File: config.mk
export PLATFORM = asap7
export DESIGN_NAME = controle_jogo_senha
export DESIGN_NICKNAME = d
export VERILOG_FILES = /design/src/rtl/senha_pkg.sv /design/src/rtl/controle_jogo_senha_temporizador.sv /design/src/rtl/controle_jogo_senha.sv
export SDC_FILE = /design/constraint.sdc
export NUM_CORES = 1
export LEC_CHECK = 0
export ABC_AREA = 1
export BUFFER_PORTS_ARGS = -buffer_cell BUFx2_ASAP7_75t_R
export CAP_MARGIN = 30
export CORE_ASPECT_RATIO = 1.2
export CORE_MARGIN = 3
export CORE_UTILIZATION = 58
export CORNER = TC
export CTS_CLUSTER_DIAMETER = 50
export DETAILED_ROUTE_END_ITERATION = 12
export GPL_ROUTABILITY_DRIVEN = 0
export PLACE_DENSITY = 0.95
export SLEW_MARGIN = 20
export SYNTH_ARGS = -nofsm -noshare
export SYNTH_HDL_FRONTEND = slang
export SYNTH_SLANG_ARGS = --single-unit
File: constraint.sdc
# times in ps, capacitances in fF
create_clock -name clk -period 350 [get_ports clk]
set_input_delay 52.5 -clock clk [delete_from_list [all_inputs] [get_ports clk]]
set_output_delay 52.5 -clock clk [all_outputs]
set_load 10 [all_outputs]
File: src/rtl/senha_pkg.sv
// Shared types and constants for the two-stage password game: controller states,
// comparator result codes and password widths.
package senha_pkg;

    typedef enum logic [2:0] {
        OCIOSO,
        ESPERA_A,
        COMPARA_A,
        ESPERA_B,
        COMPARA_B,
        ABERTO,
        BLOQUEADO
    } estado_t;

    localparam logic [1:0] RES_MENOR = 2'b00;
    localparam logic [1:0] RES_MAIOR = 2'b01;
    localparam logic [1:0] RES_IGUAL = 2'b10;

    localparam int SENHA_A_W = 4;
    localparam int SENHA_B_W = 3;

endpackage

File: src/rtl/controle_jogo_senha_temporizador.sv
// Loadable lockout down-counter; fim pulses on the cycle before the count
// expires, so an FSM leaving on fim does so exactly CICLOS edges after carga.
module temporizador_bloqueio #(
    parameter int CICLOS = 16
) (
    input  logic clk,
    input  logic rst_n,
    input  logic carga,
    output logic fim
);

    localparam int W = $clog2(CICLOS + 1);

    logic [W-1:0] cnt_q, cnt_d;

    always_comb begin
        cnt_d = cnt_q;
        if (carga) begin
            cnt_d = W'(CICLOS);
        end else if (cnt_q != '0) begin
            cnt_d = cnt_q - W'(1);
        end
    end

    assign fim = (cnt_q == W'(1));

    always_ff @(posedge clk) begin
        if (!rst_n) begin
            cnt_q <= '0;
        end else begin
            cnt_q <= cnt_d;
        end
    end

endmodule

File: src/rtl/controle_jogo_senha.sv
// Sequencing controller for the two-stage password game (drives the external comparator).
// Optional lockout timer enabled by defining CONTROLE_SENHA_BLOQUEIO_EN.
module controle_jogo_senha
    import senha_pkg::*;
#(
    parameter int MAX_TENT    = 5,
    parameter int BLOQ_CICLOS = 16
) (
    input  logic       clk,
    input  logic       rst_n,
    input  logic       iniciar,
    input  logic       confirma,
    input  logic [3:0] tentativa,
    input  logic [1:0] resultado,
    output logic [3:0] tentativa_a,
    output logic [2:0] tentativa_b,
    output logic       modo_b,
    output logic [1:0] dica,
    output logic       dica_valida,
    output logic [3:0] tentativas_rest,
    output logic       aberto,
    output logic       bloqueado
);

    localparam logic [3:0] RECARGA = 4'(MAX_TENT);

    if (MAX_TENT < 1 || MAX_TENT > 15) begin : g_chk_max_tent
        $error("MAX_TENT must be within 1..15");
    end
    if (BLOQ_CICLOS < 1) begin : g_chk_bloq
        $error("BLOQ_CICLOS must be at least 1");
    end

    estado_t                estado_q, estado_d;
    logic [SENHA_A_W-1:0]   tent_a_q, tent_a_d;
    logic [SENHA_B_W-1:0]   tent_b_q, tent_b_d;
    logic [1:0]             dica_q, dica_d;
    logic                   dica_valida_q, dica_valida_d;
    logic [3:0]             rest_q, rest_d;
    logic                   modo_b_q, modo_b_d;
    logic                   aberto_q, aberto_d;
    logic                   bloqueado_q, bloqueado_d;

`ifdef CONTROLE_SENHA_BLOQUEIO_EN
    logic fim_bloq;
    logic carga_bloq;

    assign carga_bloq = (estado_d == BLOQUEADO) && (estado_q != BLOQUEADO);

    temporizador_bloqueio #(
        .CICLOS(BLOQ_CICLOS)
    ) u_temporizador (
        .clk  (clk),
        .rst_n(rst_n),
        .carga(carga_bloq),
        .fim  (fim_bloq)
    );
`endif

    always_comb begin
        estado_d      = estado_q;
        tent_a_d      = tent_a_q;
        tent_b_d      = tent_b_q;
        dica_d        = dica_q;
        dica_valida_d = 1'b0;
        rest_d        = rest_q;

        if (iniciar) begin
            estado_d = ESPERA_A;
            rest_d   = RECARGA;
            dica_d   = '0;
        end else begin
            case (estado_q)
                ESPERA_A: begin
                    if (confirma) begin
                        tent_a_d = tentativa;
                        estado_d = COMPARA_A;
                    end
                end
                ESPERA_B: begin
                    if (confirma) begin
                        tent_b_d = tentativa[SENHA_B_W-1:0];
                        estado_d = COMPARA_B;
                    end
                end
                COMPARA_A, COMPARA_B: begin
                    dica_d        = resultado;
                    dica_valida_d = 1'b1;
                    if (resultado == RES_IGUAL) begin
                        estado_d = (estado_q == COMPARA_A) ? ESPERA_B : ABERTO;
                        rest_d   = RECARGA;
                    end else begin
                        // Saturating decrement; the last miss lands on 0 in BLOQUEADO.
                        rest_d = (rest_q != 4'd0) ? rest_q - 4'd1 : 4'd0;
                        if (rest_q <= 4'd1) begin
                            estado_d = BLOQUEADO;
                        end else begin
                            estado_d = (estado_q == COMPARA_A) ? ESPERA_A : ESPERA_B;
                        end
                    end
                end
                BLOQUEADO: begin
                    rest_d = '0;
`ifdef CONTROLE_SENHA_BLOQUEIO_EN
                    if (fim_bloq) begin
                        estado_d = OCIOSO;
                    end
`endif
                end
                default: ;
            endcase
        end

        modo_b_d    = (estado_d == ESPERA_B) || (estado_d == COMPARA_B) || (estado_d == ABERTO);
        aberto_d    = (estado_d == ABERTO);
        bloqueado_d = (estado_d == BLOQUEADO);
    end

    always_ff @(posedge clk) begin
        if (!rst_n) begin
            estado_q      <= OCIOSO;
            tent_a_q      <= '0;
            tent_b_q      <= '0;
            dica_q        <= '0;
            dica_valida_q <= 1'b0;
            rest_q        <= '0;
            modo_b_q      <= 1'b0;
            aberto_q      <= 1'b0;
            bloqueado_q   <= 1'b0;
        end else begin
            estado_q      <= estado_d;
            tent_a_q      <= tent_a_d;
            tent_b_q      <= tent_b_d;
            dica_q        <= dica_d;
            dica_valida_q <= dica_valida_d;
            rest_q        <= rest_d;
            modo_b_q      <= modo_b_d;
            aberto_q      <= aberto_d;
            bloqueado_q   <= bloqueado_d;
        end
    end

    assign tentativa_a     = tent_a_q;
    assign tentativa_b     = tent_b_q;
    assign modo_b          = modo_b_q;
    assign dica            = dica_q;
    assign dica_valida     = dica_valida_q;
    assign tentativas_rest = rest_q;
    assign aberto          = aberto_q;
    assign bloqueado       = bloqueado_q;

endmodule

==> tab_implementation.tex, run 1 <==
\begin{tabular}{lr}
\hline
Metric & Value \\
\hline
\multicolumn{2}{l}{\textbf{Run status}} \\
\quad Outcome & complete, no violations \\
\multicolumn{2}{l}{\textbf{Clock network}} \\
\quad H-tree level count & 1 \\
\quad Hold buffer count at CTS & 0 \\
\quad Count of clock tree sinks & 20 \\
\quad CTS Buffer Depth & 2 \\
\quad Clock tree from TritonCTS & done \\
\quad Clock latency reported for the late side of the worst-skew pair & 47 ps \\
\quad Number of clock buffers inserted by TritonCTS & 3 \\
\quad Number of resized instances in the post-cts repair step & 0 \\
\quad Master cell of the clock root buffer & BUFx2 \\
\quad Number of buffers added for setup after CTS & 0 \\
\quad Register clock-pin slew on the reported worst setup and hold paths & 31 ps \\
\multicolumn{2}{l}{\textbf{Synthesis}} \\
\quad Synthesized-area fraction occupied by xor and xnor cells & 0 \\
\quad Netlist cell types & 22 \\
\quad Share of the synthesized area in compound gates (AO/OA/AOI/OAI) & 0.230 \\
\quad Number of storage elements in the synthesis netlist & 20 \\
\quad Synthesized instance count & 137 \\
\quad Cell area after technology mapping & 16.6 um\^{}2 \\
\quad Sequential fraction of the synthesis area & 0.352 \\
\quad Simple-gate portion of the synthesized area & 0.280 \\
\quad Ranking of synthesized cells by area & DFFHQNx1, INVx1, NAND2x1 \\
\quad Adder and majority cell fraction of the synthesized area & 0 \\
\quad Cell type with the largest total area after synthesis & DFFHQNx1 \\
\quad Yosys synthesis warning count & 1 \\
\quad Main combinational cell family by area after synthesis & simple AND/OR/NAND/NOR gates \\
\quad Syn Area/Cell & 0.121 um\^{}2 \\
\quad Yosys top cell area share & 0.352 \\
\quad Net count after synthesis & 147 \\
\multicolumn{2}{l}{\textbf{STA}} \\
\quad Max Clk Rate & 3650 MHz \\
\quad Period minus WS final & 274 ps \\
\quad Ratio of final minimum period to clock period & 0.783 \\
\quad Setup repair after global routing missed its margin & false \\
\quad Worst slew margin & 0.663 \\
\quad Final setup violation count & 0 \\
\quad Max Clock Skew & 4.55 ps \\
\quad Setup TNS & 0 ps \\
\quad Number of hold violations in the final report & 0 \\
\quad Worst-Margin Slew & 108 ps \\
\quad Pins over their slew limit & 0 \\
\multicolumn{2}{l}{\textbf{Power}} \\
\quad Pwr Density & 6700 nW/um\^{}2 \\
\quad Reported leakage power & 16.9 nW \\
\quad Net switching power & 0.0403 mW \\
\quad Sequential cell fraction of total power & 0.563 \\
\quad Largest voltage drop on the vdd net & 3740 uV \\
\quad Share of total power consumed by net switching & 0.316 \\
\quad Internal Dissipation & 0.0873 mW \\
\quad Combinational group share of total power & 0.214 \\
\quad Clk network pwr share & 0.223 \\
\quad PnR Total Power & 0.128 mW \\
\multicolumn{2}{l}{\textbf{Drt}} \\
\quad Via count normalized by instance count & 5.60 \\
\quad Number of iterations in the first detailed-routing pass & 2 \\
\quad Violation count after the first detailed-route iteration & 18 \\
\quad Via total after detailed routing & 1,120 \\
\quad WL/cell & 1.62 um \\
\quad Remaining DRCs & 0 \\
\quad Total length of routed wires & 323 um \\
\quad Routed Antenna Nets & 0 \\
\multicolumn{2}{l}{\textbf{Floorplanning}} \\
\quad Core area & 26.0 um\^{}2 \\
\quad Die ar. & 129 um\^{}2 \\
\quad Effective utilization at floorplan & 0.639 \\
\quad Number of top-level pins & 27 \\
\quad Die outline width & 10.9 um \\
\quad FP Rows & 20 \\
\quad Die Y & 11.9 um \\
\multicolumn{2}{l}{\textbf{Setup path}} \\
\quad Crit. End Element & flip-flop \\
\quad CP delay by family, top & simple AND/OR/NAND/NOR gates \\
\quad Critical setup path kind & reg2reg \\
\quad CP max stage delay & 90 ps \\
\quad Data required time of the worst path & 382 ps \\
\quad Type of element launching the critical path & flip-flop \\
\quad Critical path's slowest cell & DFFHQNx1 \\
\quad Buffers \& Inverters on Critical Path & 0 \\
\quad Series of cell instances along the critical path & NAND2x2 > NOR2x2 > NAND2x2 > NAND2x1 > AOI21x1 > OAI21x1 > AOI21x1 \\
\quad Highest net fanout along the worst path & 8 \\
\quad Arrival time reported for the critical path endpoint & 306 ps \\
\multicolumn{2}{l}{\textbf{Global route}} \\
\quad Global-route wire length before repair & 506 um \\
\quad GRT Total Usage & 0.0307 \\
\quad Number of global-route vias before repair & 1,100 \\
\quad Largest net degree at the start of global routing & 13 \\
\quad Residual overflow from global routing & 0 \\
\multicolumn{2}{l}{\textbf{Final layout}} \\
\quad Area grow syn2layout & 15.0\% \\
\quad Layout Nets & 172 \\
\quad Final design instance area without fill & 19.1 um\^{}2 \\
\quad \# fillers & 122 \\
\quad Number of diodes & 0 \\
\quad Final core utilization & 0.734 \\
\quad Share of cells above drive strength 1 & 0.350 \\
\multicolumn{2}{l}{\textbf{Min path}} \\
\quad Classification of the worst-slack hold path & in2reg \\
\multicolumn{2}{l}{\textbf{Place}} \\
\quad Detailed placement HPWL & 276 um \\
\quad Port-buffer cells & 26 \\
\quad Cell Area, Placed & 18.8 um\^{}2 \\
\multicolumn{2}{l}{\textbf{Run}} \\
\quad Number of max-cap violations & 0 \\
\hline
\end{tabular}
[layout by cell type (no fill, tap or decap), drive strengths merged, types with 3 or more instances in the layout]
cell type,n
INV,32
BUF,29
DFFHQN,20
NAND2,18
NOR2,11
OA211,9
AOI21,8
OA21,8
OAI21,5
AO21,5
AND3,4
NAND3,3
NOR3,3
OR3,3
[Yosys cell counts]
library cell,number
INVx1,30
DFFHQNx1,20
NAND2x1,15
OA211x2,9
AOI21x1,8
NOR2x1,8
OA21x2,8
AO21x1,5
OAI21x1,5
AND3x1,4
NAND2x2,3
NAND3x1,3
NOR2x2,3
NOR3x1,3
OR3x1,3
AND2x2,2
BUFx3,2
BUFx6f,2
BUFx12f,1
BUFx2,1
INVx2,1
INVx6,1
[state kept, by name (all words and copies together) (netlist names)]
| register | flops |
|---|---|
| aberto | 1 |
| bloqueado | 1 |
| dica | 2 |
| dica_valida | 1 |
| estado_q | 3 |
| modo_b | 1 |
| tentativa_a | 4 |
| tentativa_b | 3 |
| tentativas_rest | 4 |
[routing by layer]
metal / global-route usage / routed length, um
M4: 0.0249 / 44
M2: 0.0532 / 110
M3: 0.0619 / 153
M5: 0.0104 / 14
M7: 0 / 0
M6: 0 / 0
[final timing paths]
path | slack (ps) | from | end | cells after the start
max | 76 | estado_q[2] | modo_b | 7
min | 34 | iniciar | estado_q[1] | 2
max reg2reg | 76 | estado_q[2] | modo_b | 7
min reg2reg | 66 | dica[0] | dica[0] | 2
[layout make-up]
class	count	area, um^2	share of cell area
tap	40	1.17	0.0612
multi-input combinational	79	8.46	0.444
timing repair buffer	26	1.90	0.0995
sequential	20	5.83	0.306
inverter	32	1.49	0.0780
clock buffer	3	0.219	0.0115
[cell families after synthesis]
family / Yosys count
and+or+nand+nor: 44
DFF: 20
AOI/OAI and AO/OA: 35
buffers and inverters: 38
[through the flow]
stage,hold WS [ps],cells,setup WS (ps)
after floorplan,68.2,137,124
after global placement,67.8,197,83.5
after detailed placement,67.4,197,76.1
after CTS,32.8,200,76.1
after global routing,31.9,200,67.3
final,33.7,200,75.9
[power groups by stage]
stage	sequential [mW]	clock [mW]	combinational [mW]
after global placement	0.0747	0	0.0271
after CTS	0.0718	0.0285	0.0275
final	0.0718	0.0285	0.0273
after global routing	0.0719	0.0308	0.0284
after floorplan	0.0734	0	0.0253
after detailed placement	0.0748	0	0.0274
Power figures use the tool's default switching activity.
==> run 2, diff against run 1 <==
CORE_UTILIZATION = 54   (was 58)
PLACE_DENSITY = 0.9   (was 0.95)
clock period = 270 ps   (was 350 ps; I/O delays follow)
==> run 2 against run 1 <==
Compared with the run above: cell area is 2.0% higher; sequential power grew 30%; total power is 37% higher; maximum frequency is 5.2% higher; setup slack lost 66 ps; utilization decreased by 5.2 points; clock skew shrank 0.35 ps; largest cell class unchanged; routed wire length is 2.2% higher.
==> tab_implementation.tex, run 2 (synthesis gave the netlist of run 1 again) <==
\begin{tabular}{lr}
\hline
Metric & Value \\
\hline
\multicolumn{2}{l}{\textbf{Power}} \\
\quad Pwr Density & 9010 nW/um\^{}2 \\
\quad Largest voltage drop on the vdd net & 4230 uV \\
\quad Reported leakage power & 17.3 nW \\
\multicolumn{2}{l}{\textbf{STA}} \\
\quad Pins over their slew limit & 0 \\
\quad Worst-Margin Slew & 91.0 ps \\
\quad Setup TNS & 0 ps \\
\quad Max Clk Rate & 3840 MHz \\
\quad Period minus WS final & 261 ps \\
\quad Number of hold violations in the final report & 0 \\
\quad Worst Hold Margin & 19.4 ps \\
\quad Setup repair after global routing missed its margin & false \\
\quad Final WS setup & 9.48 ps \\
\quad Worst slew margin & 0.716 \\
\quad Max Clock Skew & 4.20 ps \\
\quad Ratio of final minimum period to clock period & 0.965 \\
\quad Final setup violation count & 0 \\
\multicolumn{2}{l}{\textbf{Drt}} \\
\quad Routed length on M2 & 106 um \\
\quad WL/cell & 1.61 um \\
\quad Via total after detailed routing & 1,136 \\
\quad Routed Antenna Nets & 0 \\
\quad M4 WL post-DR & 57 um \\
\quad Number of iterations in the first detailed-routing pass & 2 \\
\quad Routed wire length on M3 & 157 um \\
\quad Remaining DRCs & 0 \\
\quad Total length of routed wires & 330 um \\
\quad Via count normalized by instance count & 5.54 \\
\quad Violation count after the first detailed-route iteration & 19 \\
\multicolumn{2}{l}{\textbf{Clock network}} \\
\quad Number of clock buffers inserted by TritonCTS & 3 \\
\quad Number of buffers added for setup after CTS & 0 \\
\quad Count of clock tree sinks & 20 \\
\quad Hold buffer count at CTS & 0 \\
\quad H-tree level count & 1 \\
\quad Register clock-pin slew on the reported worst setup and hold paths & 36 ps \\
\quad Master cell of the clock root buffer & BUFx2 \\
\quad Clock tree from TritonCTS & done \\
\quad Clock latency reported for the late side of the worst-skew pair & 47 ps \\
\quad CTS Buffer Depth & 2 \\
\multicolumn{2}{l}{\textbf{Place}} \\
\quad Detailed placement HPWL & 282 um \\
\quad Post-place setup slack & 4.60 ps \\
\quad Port-buffer cells & 26 \\
\multicolumn{2}{l}{\textbf{Run}} \\
\quad Number of max-cap violations & 0 \\
\multicolumn{2}{l}{\textbf{Floorplanning}} \\
\quad Die outline width & 11.1 um \\
\quad Die Y & 12.1 um \\
\quad Number of top-level pins & 27 \\
\quad Effective utilization at floorplan & 0.582 \\
\quad Core area & 28.5 um\^{}2 \\
\quad Die ar. & 133 um\^{}2 \\
\quad FP Rows & 21 \\
\multicolumn{2}{l}{\textbf{Setup path}} \\
\quad Crit. End Element & flip-flop \\
\quad Capture point of the worst path & modo\_b \\
\quad Data required time of the worst path & 303 ps \\
\quad Number of cells on the worst reg-to-reg path & 6 \\
\quad Reg-to-reg startpoint & estado\_q[1] \\
\quad Type of element launching the critical path & flip-flop \\
\quad Crit path launch & estado\_q[1] \\
\quad Highest net fanout along the worst path & 7 \\
\quad Slack of the worst reg-to-reg path & 9 ps \\
\quad Arrival time reported for the critical path endpoint & 293 ps \\
\quad Capture instance of the worst register-to-register path & modo\_b \\
\quad Critical setup path kind & reg2reg \\
\multicolumn{2}{l}{\textbf{Min path}} \\
\quad Classification of the worst-slack hold path & in2reg \\
\quad Cell count of the worst hold path & 2 \\
\quad Worst Hold Launch & iniciar \\
\multicolumn{2}{l}{\textbf{Global route}} \\
\quad GRT Total Usage & 0.0302 \\
\quad Residual overflow from global routing & 0 \\
\quad Number of global-route vias before repair & 1,107 \\
\quad Largest net degree at the start of global routing & 13 \\
\quad Global-route wire length before repair & 515 um \\
\multicolumn{2}{l}{\textbf{Run status}} \\
\quad Outcome & complete, no violations \\
\multicolumn{2}{l}{\textbf{Final layout}} \\
\quad Most used cells in the layout excluding fill and tap cells & INVx1, BUFx2, DFFHQNx1 \\
\quad Number of diodes & 0 \\
\quad Area grow syn2layout & 17.2\% \\
\quad Layout Nets & 174 \\
\quad Final core utilization & 0.683 \\
\quad Most common cell after layout, fill and taps aside & INVx1 \\
\quad Share of cells above drive strength 1 & 0.374 \\
\hline
\end{tabular}
[run 2: changes by cell type in the layout (fill, tap and decap cells not counted), sizes merged]
cell  before  now
BUF       29   32
[run 2: worst min path at each step]
| stage | to | slack, ps |
|---|---|---|
| floorplan | tentativas_rest[2] | 56 |
| global placement | dica[0] | 68 |
| detailed placement | dica[0] | 67 |
| CTS | estado_q[1] | 19 |
| global route | estado_q[1] | 18 |
| finish | estado_q[1] | 19 |
[run 2: final cells by class]
class	instances	area, um^2
Clock buffer	4	0.335
Multi-Input combinational cell	79	8.46
Fill cell	157	9.04
Tap cell	42	1.22
Inverter	32	1.49
Timing Repair Buffer	28	2.07
Sequential cell	20	5.86
[run 2: power by group]
part / switching [mW] / internal (mW) / total [mW]
Sequential: 0.00282 / 0.0901 / 0.0930
Combinational: 0.0243 / 0.0122 / 0.0365
Clock: 0.0274 / 0.0182 / 0.0456
Total: 0.0546 / 0.121 / 0.175
[run 2: metal layers]
metal  global-route usage  vias up  share of wire
M4                 0.0302       14           0.17
M3                 0.0598       52           0.48
M5                0.00679        0          0.024
M6                      0        0              0
M2                 0.0518      589           0.32
M1                      -      481              -
M7                      0        -              0
[run 2: timing repair]
action / in CTS / in global routing
endpoints found under the hold margin: 0 / 0
endpoints found under the setup margin: 0 / 2
gates resized for setup: 0 / 2
[run 2: per-stage QoR]
step | power, mW | instance area [um^2] | instances
floorplan | 0.128 | 16.6 | 137
global placement | 0.133 | 19.1 | 201
detailed placement | 0.134 | 19.1 | 201
CTS | 0.176 | 19.4 | 205
global route | 0.179 | 19.4 | 205
finish | 0.175 | 19.4 | 205
[run 2: critical path, cell delays in order (launching register included)]
cell      delay, ps
DFFHQNx1         95
NOR2x1           28
NAND2x1          29
OAI21x1          22
AOI21x1          32
OAI21x1          25
AOI21x1          14
==> run 3, diff against run 2 <==
ABC_AREA = 0   (was 1)
RECOVER_POWER = 50   (was not set)
==> run 3 against run 2 <==
Compared with the run above: register-to-register slack better by 5 ps; clock skew down 0.16 ps; combinational power down 7.4%; largest power group unchanged; synthesized cell count down 11%; largest cell class unchanged; clock-buffer cell count down 1; cell area down 5.9%; setup slack better by 4.6 ps.
==> tab_implementation.tex, run 3 <==
\begin{tabular}{lr}
\hline
Metric & Value \\
\hline
\multicolumn{2}{l}{\textbf{Final layout}} \\
\quad Most used cells in the layout excluding fill and tap cells & BUFx2, INVx1, DFFHQNx1 \\
\quad Layout Nets & 160 \\
\quad Number of diodes & 0 \\
\quad Area of all sequential standard cells & 5.83 um\^{}2 \\
\quad Share of cells above drive strength 1 & 0.443 \\
\quad Most common cell after layout, fill and taps aside & BUFx2 \\
\quad \# fillers & 135 \\
\quad Combined area of the multi-input logic cells & 7.79 um\^{}2 \\
\quad Final core utilization & 0.704 \\
\quad Area grow syn2layout & 19.3\% \\
\multicolumn{2}{l}{\textbf{Synthesis}} \\
\quad Cell area after technology mapping & 15.3 um\^{}2 \\
\quad Proportion of register bits with asynchronous set or reset after synthesis & 0 \\
\quad Ranking of synthesized cells by area & DFFHQNx1, OA211x2, NAND2x1 \\
\quad Netlist cell types & 25 \\
\quad Yosys top cell area share & 0.381 \\
\quad Most frequent cells after synthesis & INVx1, DFFHQNx1, NAND2x1, OA211x2, OA21x2 \\
\quad Yosys synthesis warning count & 1 \\
\quad Synthesized instance count & 122 \\
\quad Number of storage elements in the synthesis netlist & 20 \\
\quad Net count after synthesis & 132 \\
\quad Syn Area/Cell & 0.126 um\^{}2 \\
\quad Sequential fraction of the synthesis area & 0.381 \\
\quad Most frequently used flop master after synthesis & DFFHQNx1 \\
\quad Most repeated cell in the gate-level netlist after synthesis & INVx1 \\
\quad Cell type with the largest total area after synthesis & DFFHQNx1 \\
\multicolumn{2}{l}{\textbf{Clock network}} \\
\quad Number of resized instances in the post-cts repair step & 0 \\
\quad Hold buffer count at CTS & 0 \\
\quad CTS Buffer Depth & 2 \\
\quad Master cell of the clock root buffer & BUFx2 \\
\quad Count of clock tree sinks & 20 \\
\quad Clock latency reported for the late side of the worst-skew pair & 48 ps \\
\quad H-tree level count & 1 \\
\quad Number of buffers added for setup after CTS & 0 \\
\quad Register clock-pin slew on the reported worst setup and hold paths & 35 ps \\
\quad Clock tree from TritonCTS & done \\
\quad Number of clock buffers inserted by TritonCTS & 3 \\
\multicolumn{2}{l}{\textbf{Run}} \\
\quad Number of max-cap violations & 0 \\
\multicolumn{2}{l}{\textbf{Power}} \\
\quad Pwr Density & 9120 nW/um\^{}2 \\
\quad Net switching power & 0.0505 mW \\
\quad Sequential cell fraction of total power & 0.553 \\
\quad Clk network pwr share & 0.244 \\
\quad Largest voltage drop on the vdd net & 4540 uV \\
\quad Internal Dissipation & 0.116 mW \\
\quad Share of total power consumed by net switching & 0.303 \\
\quad Reported leakage power & 16.7 nW \\
\quad Combinational group share of total power & 0.203 \\
\multicolumn{2}{l}{\textbf{Drt}} \\
\quad Violation count after the first detailed-route iteration & 32 \\
\quad Routed wire length on M3 & 153 um \\
\quad Remaining DRCs & 0 \\
\quad Total length of routed wires & 317 um \\
\quad Number of iterations in the first detailed-routing pass & 4 \\
\quad Via total after detailed routing & 1,162 \\
\quad M4 WL post-DR & 43 um \\
\quad Routed Antenna Nets & 0 \\
\quad Via count normalized by instance count & 6.15 \\
\quad WL/cell & 1.68 um \\
\quad Routed length on M2 & 102 um \\
\multicolumn{2}{l}{\textbf{STA}} \\
\quad Period minus WS final & 256 ps \\
\quad Worst slew margin & 0.785 \\
\quad Ratio of final minimum period to clock period & 0.948 \\
\quad Setup repair after global routing missed its margin & false \\
\quad Worst-Margin Slew & 68.7 ps \\
\quad Setup TNS & 0 ps \\
\quad Pins over their slew limit & 0 \\
\quad Max Clk Rate & 3910 MHz \\
\quad Max Clock Skew & 4.04 ps \\
\quad Number of hold violations in the final report & 0 \\
\quad Final setup violation count & 0 \\
\multicolumn{2}{l}{\textbf{Global route}} \\
\quad Number of global-route vias before repair & 1,086 \\
\quad Global-route wire length before repair & 491 um \\
\quad GRT Total Usage & 0.0298 \\
\quad Largest net degree at the start of global routing & 14 \\
\quad Residual overflow from global routing & 0 \\
\multicolumn{2}{l}{\textbf{Setup path}} \\
\quad Critical setup path kind & reg2reg \\
\quad Arrival time reported for the critical path endpoint & 295 ps \\
\quad Type of element launching the critical path & flip-flop \\
\quad CP max stage delay & 81 ps \\
\quad Series of cell instances along the critical path & XOR2x2 > NAND2x2 > AO211x2 > AND3x4 > AND4x2 \\
\quad Crit. End Element & flip-flop \\
\quad Critical path's slowest cell & DFFHQNx1 \\
\quad Data required time of the worst path & 309 ps \\
\quad Highest net fanout along the worst path & 8 \\
\quad Slack of the worst reg-to-reg path & 14 ps \\
\multicolumn{2}{l}{\textbf{Floorplanning}} \\
\quad Effective utilization at floorplan & 0.590 \\
\quad Die ar. & 129 um\^{}2 \\
\quad Number of top-level pins & 27 \\
\quad Core area & 26.0 um\^{}2 \\
\quad Die Y & 11.8 um \\
\quad Die outline width & 10.9 um \\
\quad FP Rows & 20 \\
\multicolumn{2}{l}{\textbf{Place}} \\
\quad Detailed placement HPWL & 271 um \\
\quad Port-buffer cells & 26 \\
\multicolumn{2}{l}{\textbf{Min path}} \\
\quad Classification of the worst-slack hold path & in2reg \\
\multicolumn{2}{l}{\textbf{Run status}} \\
\quad Outcome & complete, no violations \\
\hline
\end{tabular}
run 3: cell types whose count changed in the layout (fill, tap and decap cells not counted), sizes merged, moves of 2 or more:
cell / before / now
NAND2: 18 / 15
AOI21: 8 / 1
OA211: 9 / 13
INV: 32 / 25
NOR2: 11 / 1
AND2: 2 / 6
NAND3: 3 / 0
NOR3: 3 / 0
OR4: 0 / 3
AOI221: 0 / 2
AND4: 0 / 4
OAI21: 5 / 3
run 3: power groups by stage:
stage	clock, mW	sequential (mW)	combinational (mW)
floorplan	0	0.0956	0.0278
global placement	0	0.0960	0.0336
detailed placement	0	0.0961	0.0339
CTS	0.0411	0.0922	0.0340
global route	0.0436	0.0923	0.0353
finish	0.0407	0.0922	0.0338
run 3: metal layers:
layer / share of wire / global-route usage
M7: 0 / 0
M6: 0 / 0
M5: 0.057 / 0.0127
M4: 0.14 / 0.0185
M3: 0.48 / 0.0586
M2: 0.32 / 0.0559
run 3: logic make-up after synthesis:
group / count (synthesis) / synth area share
AND/OR/NAND/NOR: 38 / 0.242
XOR/XNOR: 1 / 0.0105
flip-flops: 20 / 0.381
AO/OA/AOI/OAI: 33 / 0.256
buffers and inverters: 30 / 0.111
run 3: worst paths after layout:
kind / startpoint / depth (start not counted) / endpoint
worst min-delay path: tentativa[3] / 2 / tentativa_a[3]
worst min register to register: tentativa_a[0] / 2 / tentativa_a[0]
worst max register to register: estado_q[1] / 5 / aberto
worst max-delay path: estado_q[1] / 5 / aberto
run 3: critical path, delay by kind of cell (launching register included):
| family | cells | cell delay [ps] |
|---|---|---|
| xor+xnor | 1 | 47 |
| flops | 1 | 81 |
| compound gates | 1 | 33 |
| simple gates | 3 | 85 |
run 3: layout make-up:
type | instances | area share
multi-input cells | 72 | 0.426
flip-flops and latches | 20 | 0.319
repair buffers | 29 | 0.118
well taps | 40 | 0.0638
inverters | 24 | 0.0574
clock buffers | 3 | 0.0120
clock inverters | 1 | 0.00399
run 3: stage by stage:
| stage | std cells | instance area (um^2) | worst slack (ps) | total power [mW] | hold WS [ps] |
|---|---|---|---|---|---|
| floorplan | 122 | 15.3 | 3.49 | 0.123 | 51.7 |
| finish | 189 | 18.3 | 14.1 | 0.167 | 19.6 |
| global route | 189 | 18.3 | 7.19 | 0.171 | 16.9 |
| CTS | 189 | 18.3 | 14.9 | 0.167 | 19.2 |
| global placement | 185 | 18.0 | 17.1 | 0.130 | 76.5 |
| detailed placement | 185 | 18.0 | 13.7 | 0.130 | 77.0 |
